===== config.mk =====
export PLATFORM = asap7
export DESIGN_NAME = sram_req_arbiter
export DESIGN_NICKNAME = d
export VERILOG_FILES = /design/src/rtl/sram_req_arbiter.sv
export SDC_FILE = /design/constraint.sdc
export NUM_CORES = 1
export LEC_CHECK = 0
export BUFFER_PORTS_ARGS = -buffer_cell BUFx2_ASAP7_75t_R
export CELL_PAD_IN_SITES_DETAIL_PLACEMENT = 0
export CELL_PAD_IN_SITES_GLOBAL_PLACEMENT = 2
export CORE_MARGIN = 1
export CORE_UTILIZATION = 31
export CORNER = TC
export CTS_CLUSTER_SIZE = 16
export DETAILED_ROUTE_END_ITERATION = 6
export PLACE_DENSITY = 0.89
export SYNTH_ARGS = -nofsm -noshare
export SYNTH_HDL_FRONTEND = slang
export SYNTH_SLANG_ARGS = --single-unit

===== constraint.sdc =====
# times in ps, capacitances in fF
create_clock -name clk -period 270 [get_ports clk]
set_clock_uncertainty 5 [all_clocks]
set_input_delay 27 -clock clk [delete_from_list [all_inputs] [get_ports clk]]
set_output_delay 27 -clock clk [all_outputs]
set_load 2 [all_outputs]

===== src/rtl/sram_req_arbiter.sv =====
// rtl/sram_req_arbiter.sv - two-port round-robin arbiter and sequencer for the SRAM controller
module sram_req_arbiter #(
  parameter int AW      = 8,
  parameter int DW      = 8,
  parameter int TIMEOUT = 15
) (
  input  logic          clk,
  input  logic          rst,
  input  logic          req0,
  input  logic          rw0,
  input  logic [AW-1:0] addr0,
  input  logic [DW-1:0] wdata0,
  output logic          ack0,
  output logic          err0,
  output logic [DW-1:0] rdata0,
  input  logic          req1,
  input  logic          rw1,
  input  logic [AW-1:0] addr1,
  input  logic [DW-1:0] wdata1,
  output logic          ack1,
  output logic          err1,
  output logic [DW-1:0] rdata1,
  output logic          mem_start,
  output logic          mem_rw,
  output logic [AW-1:0] mem_addr,
  output logic [DW-1:0] mem_wdata,
  input  logic          mem_ready,
  input  logic [DW-1:0] mem_rdata,
  output logic          busy,
  output logic          gnt
);

  typedef enum logic [2:0] {
    IDLE      = 3'd0,
    ISSUE     = 3'd1,
    WAIT_BUSY = 3'd2,
    WAIT_DONE = 3'd3,
    RESP      = 3'd4
  } state_t;

  localparam logic [7:0] TIMEOUT_C = 8'(TIMEOUT);

  state_t        state_q, state_d;
  logic [7:0]    wd_q, wd_d;
  logic          tout_q, tout_d;
  logic          gnt_q, gnt_d;
  logic          mem_start_q, mem_start_d;
  logic          mem_rw_q, mem_rw_d;
  logic [AW-1:0] mem_addr_q, mem_addr_d;
  logic [DW-1:0] mem_wdata_q, mem_wdata_d;
  logic          busy_q, busy_d;
  logic          ack0_q, ack0_d, ack1_q, ack1_d;
  logic          err0_q, err0_d, err1_q, err1_d;
  logic [DW-1:0] rdata0_q, rdata0_d, rdata1_q, rdata1_d;

  logic          win;
  logic [7:0]    wd_inc;

  // Next-state, watchdog and registered-output computation for the sequencer
  always_comb begin
    state_d     = state_q;
    wd_d        = wd_q;
    tout_d      = tout_q;
    gnt_d       = gnt_q;
    mem_rw_d    = mem_rw_q;
    mem_addr_d  = mem_addr_q;
    mem_wdata_d = mem_wdata_q;
    rdata0_d    = rdata0_q;
    rdata1_d    = rdata1_q;
    ack0_d      = 1'b0;
    ack1_d      = 1'b0;
    err0_d      = 1'b0;
    err1_d      = 1'b0;

    // With both ports requesting, the one not granted last time wins
    win    = (req0 && req1) ? ~gnt_q : req1;
    wd_inc = (wd_q == 8'hFF) ? wd_q : wd_q + 8'd1;

    case (state_q)
      IDLE: begin
        if ((req0 || req1) && mem_ready) begin
          gnt_d       = win;
          mem_rw_d    = win ? rw1 : rw0;
          mem_addr_d  = win ? addr1 : addr0;
          mem_wdata_d = win ? wdata1 : wdata0;
          tout_d      = 1'b0;
          state_d     = ISSUE;
        end
      end
      ISSUE: begin
        wd_d    = 8'd0;
        state_d = WAIT_BUSY;
      end
      WAIT_BUSY: begin
        if (!mem_ready) begin
          wd_d    = 8'd0;
          state_d = WAIT_DONE;
        end else begin
          wd_d = wd_inc;
          if (wd_inc >= TIMEOUT_C) begin
            tout_d  = 1'b1;
            state_d = RESP;
          end
        end
      end
      WAIT_DONE: begin
        if (mem_ready) begin
          if (!mem_rw_q) begin
            if (gnt_q) rdata1_d = mem_rdata;
            else       rdata0_d = mem_rdata;
          end
          state_d = RESP;
        end else begin
          wd_d = wd_inc;
          if (wd_inc >= TIMEOUT_C) begin
            tout_d  = 1'b1;
            state_d = RESP;
          end
        end
      end
      RESP: begin
        tout_d  = 1'b0;
        state_d = IDLE;
      end
      default: state_d = IDLE;
    endcase

    // Outputs are registered, so they are derived from the state being entered
    if (state_d == RESP) begin
      ack0_d = ~gnt_q;
      ack1_d = gnt_q;
      err0_d = ~gnt_q & tout_d;
      err1_d = gnt_q & tout_d;
    end
    mem_start_d = (state_d == ISSUE);
    busy_d      = (state_d != IDLE);
  end

  // State and output registers; reset returns every output to its idle value at once
  always_ff @(posedge clk or posedge rst) begin
    if (rst) begin
      state_q     <= IDLE;
      wd_q        <= 8'd0;
      tout_q      <= 1'b0;
      gnt_q       <= 1'b1;
      mem_start_q <= 1'b0;
      mem_rw_q    <= 1'b0;
      mem_addr_q  <= '0;
      mem_wdata_q <= '0;
      busy_q      <= 1'b0;
      ack0_q      <= 1'b0;
      ack1_q      <= 1'b0;
      err0_q      <= 1'b0;
      err1_q      <= 1'b0;
      rdata0_q    <= '0;
      rdata1_q    <= '0;
    end else begin
      state_q     <= state_d;
      wd_q        <= wd_d;
      tout_q      <= tout_d;
      gnt_q       <= gnt_d;
      mem_start_q <= mem_start_d;
      mem_rw_q    <= mem_rw_d;
      mem_addr_q  <= mem_addr_d;
      mem_wdata_q <= mem_wdata_d;
      busy_q      <= busy_d;
      ack0_q      <= ack0_d;
      ack1_q      <= ack1_d;
      err0_q      <= err0_d;
      err1_q      <= err1_d;
      rdata0_q    <= rdata0_d;
      rdata1_q    <= rdata1_d;
    end
  end

  assign mem_start = mem_start_q;
  assign mem_rw    = mem_rw_q;
  assign mem_addr  = mem_addr_q;
  assign mem_wdata = mem_wdata_q;
  assign busy      = busy_q;
  assign gnt       = gnt_q;
  assign ack0      = ack0_q;
  assign ack1      = ack1_q;
  assign err0      = err0_q;
  assign err1      = err1_q;
  assign rdata0    = rdata0_q;
  assign rdata1    = rdata1_q;

endmodule

---- Yosys cells after proc, flatten, opt, wreduce, memory -nomap -nowiden ----
Cells that the tools add are included.
W data, S select, Z words.
storage, ports and cells
  bits in registers ....................... 52
  bits of input ports ..................... 47
  output and inout bits ................... 40
  word-level logic and storage cells ...... 61
cells by class
  $add $sub $neg .......................... 1
  $lt $le $gt $ge ......................... 1
  equality and inequality tests ........... 8
  multiplexer cells ....................... 22
  bitwise operators ....................... 4
  reduce and logical (&&, ||, !) cells .... 10
operators with widths
  kind                   number
  $mux W8                5
  $pmux W8 S3            1
  $mux W3                4
  $pmux W3 S4            1
  $mux W1                10
  $add A8 B1 Y8 const B  1
  $eq A8 B8 Y1 const B   1
  $ge A8 B4 Y1 const B   1
  $reduce_and A4 Y1      2
  $eq A3 B1 Y1 const B   2
  $eq A3 B2 Y1 const B   2
  $eq A3 B3 Y1 const B   2
  $reduce_bool A3 Y1     2
  $pmux W1 S4            1
  $reduce_and A2 Y1      2
  $logic_not A3 Y1       1
  $and A1 B1 Y1          2
  $logic_and A1 B1 Y1    2
  $ne A2 B2 Y1 const B   1
  $not A1 Y1             2
  $logic_or A1 B1 Y1     1

---- Depth between registers and ports, before layout ----
Gate-level depths: netlist of the first run.
  depth after elaboration ................. 8
  mapped depth ............................ 8
  depth with buffers taken out ............ 5

---- Worst setup path before layout of the first run ----
No wires, ideal clock.
  path type ............................... register to register
  start point ............................. register wd_q[1]
  end point ............................... register wd_q[4]
  arrival time ............................ 245.8 ps
  required time ........................... 237.4 ps
  slack ................................... -8.4 ps
  stages on the path, launching flop included .. 6
  cells stage by stage .................... DFFASRHQNx1 OR4x2 OR3x1 OR3x1 AO21x1 AOI22x1
between the ends
  longest elaborated chain between the ends .. 4
  elaborated cells on any way between the ends .. 6
  those cells by class .................... add/sub: 1; eq/ne: 1; mux: 4
ends and longest elaborated chain
  element                                        line     text
  start: declaration                             44       logic [7:0] wd_q, wd_d;
  start signal: assignment                       159      wd_q <= wd_d;
  $add A8 B1 Y8 or $eq A8 B8 Y1 (tied branches)  77       wd_inc = (wd_q == 8'hFF) ? wd_q : wd_q + 8'd1;
  $mux W8 (*)                                    77
  $mux W8, on equally long branches              107, 95
  $pmux W8 S3 (*)                                79       case (state_q)
Mark *: on every way between the ends. The rest lies on a longest branch, timed or not. The select of a mux whose other input is x is not followed.
A chain may end at the register's enable or synchronous reset.

---- Worst setup path after layout of the first run ----
  start point ............................. register wd_q[2]
  end point ............................... register wd_q[7]
The elaborated chain is that of the path after synthesis.

==> results of run 1 <==
flip-flops by register name, summed over array words and instances (netlist names):
register / flops
ack0: 1
mem_wdata: 8
tout_q: 1
mem_start: 1
err1: 1
err0: 1
rdata1: 8
wd_q: 8
ack1: 1
state_q: 3
gnt: 1
busy: 1
mem_rw: 1
rdata0: 8
mem_addr: 8
stage by stage:
stage               hold WS [ps]  setup TNS (ps)  cells  instance area, µm²  power, mW
floorplan                  32.67          -46.06    343               42.27     0.7865
finish                     9.573               0    576               56.54      1.111
global placement           47.05               0    515               51.53     0.9348
CTS                        7.967               0    576               56.51      1.118
detailed placement         47.51               0    515               51.53     0.9377
global route               8.786               0    576               56.54      1.158
path summary, 6_finish.rpt:
path	start	to	cells after the start
setup / recovery	wd_q[2]	wd_q[7]	5
hold / removal	req0	state_q[0]	3
setup reg to reg	wd_q[2]	wd_q[7]	5
hold reg to reg	mem_rw	mem_rw	1
max in group asynchronous	rst	ack0	5
min in group asynchronous	rst	mem_wdata[4]	4
metal layers:
layer	vias up	wire (µm)	GRT usage	part of all wire
M1	1271	-	-	-
M2	1658	313	0.1285	0.38
M3	163	363	0.1046	0.44
M4	31	112	0.03759	0.14
M5	0	29	0.01971	0.035
M6	0	0	0	0
M7	-	0	0	0
critical path, delay by kind of cell (launching register included):
kind / cells / cell delay [ps]
compound gates: 1 / 15
buf+inv: 1 / 22
flops: 1 / 66
simple gates: 3 / 133
logic make-up (layout without fill, tap and decap cells):
family          Yosys count  after routing  synth area share
flops                    52             52            0.4924
compound gates           79             79            0.2221
simple gates             77             77            0.1759
buf+inv                  83            234            0.1085
other cells               1             52          0.001092
power breakdown:
part | switching, mW | total, mW | internal, mW
Clock | 0.0778 | 0.132 | 0.0539
Combinational | 0.275 | 0.565 | 0.290
Sequential | 0.0692 | 0.414 | 0.345
final cells by class:
class                           instances  area share
Tap cell                               82     0.04229
Sequential cell                        52      0.3486
Timing Repair Buffer                  157      0.2122
Clock inverter                          2    0.007220
Tie cell                               52     0.04023
Inverter                               69     0.05467
Multi-Input combinational cell        156      0.2821
Clock buffer                            6     0.01264
synthesized netlist by cell type, types with 3 or more instances:
cell,number
NOR2x1,3
OAI22x1,4
BUFx2,8
AND2x2,10
AOI21x1,17
DFFASRHQNx1,52
INVx1,67
BUFx3,3
AO21x1,9
AOI22x1,5
NAND2x1,45
OR3x1,4
BUFx6f,3
OA21x2,23
AND3x1,5
OA211x2,18
timing repair:
| item | 4_1_cts | 5_1_grt |
|---|---|---|
| hold endpoints to repair | 55 | 0 |
| endpoints found under the setup margin | 0 | 19 |
| resized for setup | 0 | 2 |
| hold buffers | 53 | 0 |
==> results.sh, run 1 <==
export IMPL_slew_violations=0
export IMPL_clockBufferDepth=2
export IMPL_mostFrequentLayoutCells="139 x BUFx2, 66 x INVx1, 52 x DFFASRHQNx1, 52 x TIEHIx1, 45 x NAND2x1"
export IMPL_diodes=0
export IMPL_syn_avg_cell_area_um2=0.1371
export IMPL_critPathArrivalTime_ps=295
export IMPL_postSynthCellCount=292
export IMPL_drtAntennaViolNets=0
export IMPL_leakage_nw=41.65
export IMPL_cp_slowest_stage_delay_ps=66
export IMPL_crit_top_cell="OR4x2"
export IMPL_chipHeight_um=13.36
export IMPL_seq_area_um2=19.71
export IMPL_synth_main_ff_cell="DFFASRHQNx1"
export IMPL_powerDensity_nw_per_um2=19650
export IMPL_finalNetCount=540
export IMPL_synthesis_area_um2=40.04
export IMPL_tightest_slew_ps=101.7
export IMPL_dp_hpwl_um=628.4
export IMPL_via_per_inst=5.422
export IMPL_cts_root_buf="BUFx4"
export IMPL_grt_usage=0.05839
export IMPL_synth_yosys_seq_area_share=0.4924
export IMPL_regToRegSetupSlack_ps=11
export IMPL_path_cells="OR4x2 > OR3x1 > BUFx3 > OR4x2 > AOI22x1"
export IMPL_timing_final_ws_setup_ps=10.62
export IMPL_num_rows=41
export IMPL_wl_per_cell_um=1.420
export IMPL_cap_violations=0
export IMPL_io_buffers=86
export IMPL_synth_cell_types=28
export IMPL_crit_required_ps=305
export IMPL_die_x_um=13.36
export IMPL_post_cts_setup_buffers=0
export IMPL_hold_violations=0
export IMPL_slew_headroom=0.6821
export IMPL_start_kind="flip-flop"
export IMPL_ys_ff_latch=52
export IMPL_synthArstFlopShare=1.000
export IMPL_critical_path_slowest_cell="DFFASRHQNx1"
export IMPL_fin_crit_ps=259.4
export IMPL_drive_above_1_share=0.4555
export IMPL_cts_sinks=52
export IMPL_synth_top_cell_by_area="DFFASRHQNx1"
export IMPL_ir_drop_uv=6715
export IMPL_multiInputGateArea_um2=15.95
export IMPL_grt_pass1_wl_um=1368
export IMPL_cts_tree="done"
export IMPL_synthToLayoutAreaGrowth_pct=41.22
export IMPL_route_detailed_drc=0
export IMPL_ys_warn_count=1
export IMPL_grt_pass1_vias=3019
export IMPL_grt_max_degree=32
export IMPL_ios=87
export IMPL_end_kind="flip-flop"
export IMPL_grt_setup_unrepaired="no"
export IMPL_grt_overflow=0
export IMPL_status="completed"
export IMPL_max_freq_mhz=3855
export IMPL_drtIter0Drc=73
export IMPL_critical_path_class="flip-flop to flip-flop"
export IMPL_start_util=0.3205
export IMPL_yosys_top_cells_area="DFFASRHQNx1 49%, NAND2x1 9.8%, INVx1 7.3%, OA21x2 5.9%, OA211x2 5.2%"
export IMPL_synth_top_area_frac=0.4924
export IMPL_via_count=3123
export IMPL_routed_wl_um=818
export IMPL_finalSetupViolCount=0
export IMPL_utilization=0.4526
export IMPL_final_common_cell="BUFx2"
export IMPL_core_area_um2=124.9
export IMPL_path_max_fanout=3
export IMPL_pre_cts_slack_ps=10.85
export IMPL_dieArea_um2=178.6
export IMPL_clock_latency_ps=60
export IMPL_numCtsBuffers=5
export IMPL_worstHoldPathType="input pin to flip-flop"
export IMPL_fin_crit_sh=0.9607
export IMPL_nFillCells=676
export IMPL_place_congestion=0.5513
export IMPL_cts_htree_levels=2
export IMPL_first_pass_iters=3
export IMPL_clkTransAtPathRegs_ps=31
No activity file was read; power rests on OpenSTA's default activity.
==> run 2, diff against run 1 <==
--- a/config.mk
+++ b/config.mk
@@ -9,11 +9,12 @@
 export CELL_PAD_IN_SITES_DETAIL_PLACEMENT = 0
 export CELL_PAD_IN_SITES_GLOBAL_PLACEMENT = 2
 export CORE_MARGIN = 1
-export CORE_UTILIZATION = 31
+export CORE_UTILIZATION = 34
 export CORNER = TC
 export CTS_CLUSTER_SIZE = 16
 export DETAILED_ROUTE_END_ITERATION = 6
-export PLACE_DENSITY = 0.89
+export PLACE_DENSITY = 0.93
+export RECOVER_POWER = 25
 export SYNTH_ARGS = -nofsm -noshare
 export SYNTH_HDL_FRONTEND = slang
 export SYNTH_SLANG_ARGS = --single-unit
==> constraint.sdc (replaced) <==
# times in ps, capacitances in fF
create_clock -name clk -period 250 [get_ports clk]
set_clock_uncertainty 5 [all_clocks]
set_input_delay 25 -clock clk [delete_from_list [all_inputs] [get_ports clk]]
set_output_delay 25 -clock clk [all_outputs]
set_load 2 [all_outputs]
==> results.sh, run 2 (synthesis gave the netlist of run 1 again) <==
export IMPL_cap_violations=0
export IMPL_start_kind="flip-flop"
export IMPL_cts_htree_levels=2
export IMPL_powerDensity_nw_per_um2=20650
export IMPL_grt_usage=0.06386
export IMPL_placed_cells=523
export IMPL_critical_path_class="flip-flop to flip-flop"
export IMPL_tightest_slew_ps=205.2
export IMPL_io_buffers=86
export IMPL_violations="setup timing"
export IMPL_holdWs_ps=1.723
export IMPL_leakage_nw=44.44
export IMPL_cts_root_buf="BUFx4"
export IMPL_path_cells="OR4x2 > OR3x1 > OR3x1 > AND2x2 > OAI22x1"
export IMPL_route_detailed_drc=0
export IMPL_slew_violations=0
export IMPL_dp_hpwl_um=642.2
export IMPL_wl_m3_um=393
export IMPL_slew_headroom=0.3588
export IMPL_end_kind="flip-flop"
export IMPL_routed_wl_um=841
export IMPL_place_congestion=0.5770
export IMPL_mostFrequentLayoutCells="140 x BUFx2, 66 x INVx1, 52 x DFFASRHQNx1, 52 x TIEHIx1, 37 x NAND2x1"
export IMPL_finalNetCount=557
export IMPL_chipHeight_um=12.85
export IMPL_grt_overflow=0
export IMPL_start_util=0.3521
export IMPL_die_x_um=12.85
export IMPL_status="complete, but fails checks"
export IMPL_seq_area_um2=19.71
export IMPL_finalSetupViolCount=6
export IMPL_pre_cts_slack_ps=-2.494
export IMPL_worstHoldPathType="input pin to flip-flop"
export IMPL_nFillCells=597
export IMPL_fin_crit_ps=251.9
export IMPL_wl_per_cell_um=1.430
export IMPL_clockBufferDepth=2
export IMPL_cts_sinks=52
export IMPL_cts_tree="done"
export IMPL_stdcell_count=588
export IMPL_timing_final_ws_setup_ps=-1.880
export IMPL_multiInputGateArea_um2=16.53
export IMPL_critical_path_slowest_cell="DFFASRHQNx1"
export IMPL_via_per_inst=5.410
export IMPL_drtIter0Drc=66
export IMPL_path_max_fanout=5
export IMPL_fin_crit_sh=1.008
export IMPL_clkTransAtPathRegs_ps=29
export IMPL_grt_pass1_wl_um=1406
export IMPL_core_area_um2=113.7
export IMPL_grt_pass1_vias=3234
export IMPL_synthToLayoutAreaGrowth_pct=45.08
export IMPL_m2_length_um=308
export IMPL_final_common_cell="BUFx2"
export IMPL_clock_latency_ps=58
export IMPL_grt_max_degree=25
export IMPL_dieArea_um2=165.1
export IMPL_num_rows=39
export IMPL_ios=87
export IMPL_grt_setup_unrepaired="yes"
export IMPL_max_freq_mhz=3970
export IMPL_wl_m4_um=103
export IMPL_hold_violations=0
export IMPL_first_pass_iters=4
export IMPL_crit_required_ps=285
export IMPL_ir_drop_uv=6193
export IMPL_drive_above_1_share=0.4902
export IMPL_cp_slowest_stage_delay_ps=65
export IMPL_critPathArrivalTime_ps=286
export IMPL_drtAntennaViolNets=0
export IMPL_numCtsBuffers=5
export IMPL_diodes=0
export IMPL_via_count=3181
export IMPL_crit_top_cell="OR3x1"
run 2: changes by cell type in the layout (fill, tap and decap cells not counted), sizes merged:
cell	previous run	this run
CKINVDC	1	0
BUF	163	180
run 2: routing by layer:
layer  share of wire  global-route usage  vias up
M7                 0                   0        -
M6                 0                   0        0
M5             0.042             0.02171        0
M4              0.12             0.03842       40
M3              0.47              0.1230      165
M2              0.37              0.1321     1672
M1                 -                   -     1304
run 2: path summary, 6_finish.rpt:
| path | startpoint | to | slack, ps | cells past startpoint |
|---|---|---|---|---|
| worst max register to register | wd_q[1] | wd_q[3] | -2 | 5 |
| max in group asynchronous | rst | tout_q | 75 | 5 |
| worst min-delay path | wdata1[0] | mem_wdata[0] | 2 | 4 |
| worst min register to register | mem_wdata[1] | mem_wdata[1] | 51 | 1 |
| min in group asynchronous | rst | mem_wdata[4] | 38 | 4 |
| worst max-delay path | wd_q[1] | wd_q[3] | -2 | 5 |
run 2: power breakdown:
part	internal [mW]	leakage, nW	switching [mW]
Combinational	0.319	34.2	0.298
Sequential	0.373	9.29	0.0804
Clock	0.0525	0.964	0.0765
Total	0.745	44.4	0.455
run 2: what timing repair did:
item | 4_1_cts | 5_1_grt
hold endpoints to repair | 56 | 0
setup buffers | 3 | 2
cloned | 0 | 1
pin swaps | 2 | 1
setup endpoints to repair | 25 | 38
hold buffers | 52 | 0
gates resized for setup | 1 | 10
run 2: critical path: cells and delay by family, from the launching register on:
| family | cells | cell delay (ps) |
|---|---|---|
| AND/OR/NAND/NOR | 4 | 150 |
| AO/OA/AOI/OAI | 1 | 13 |
| flip-flops | 1 | 65 |
run 2: cell type report:
type | instances | area share
clock buffers | 6 | 0.01180
clock inverters | 1 | 0.001757
inverters | 69 | 0.05321
multi-input cells | 156 | 0.2846
flip-flops and latches | 52 | 0.3394
well taps | 78 | 0.03916
tie cells | 52 | 0.03916
repair buffers | 174 | 0.2309
run 2: through the flow:
step	total power, mW	cell area [µm²]	setup TNS, ps	util
floorplan	0.8538	42.46	-305.5	-
global placement	1.036	52.49	0	0.4615
detailed placement	1.041	52.49	-9.234	0.4615
CTS	1.189	57.34	-7.015	0.5042
global route	1.249	58.09	-104.0	0.5108
finish	1.200	58.09	-6.192	0.5108
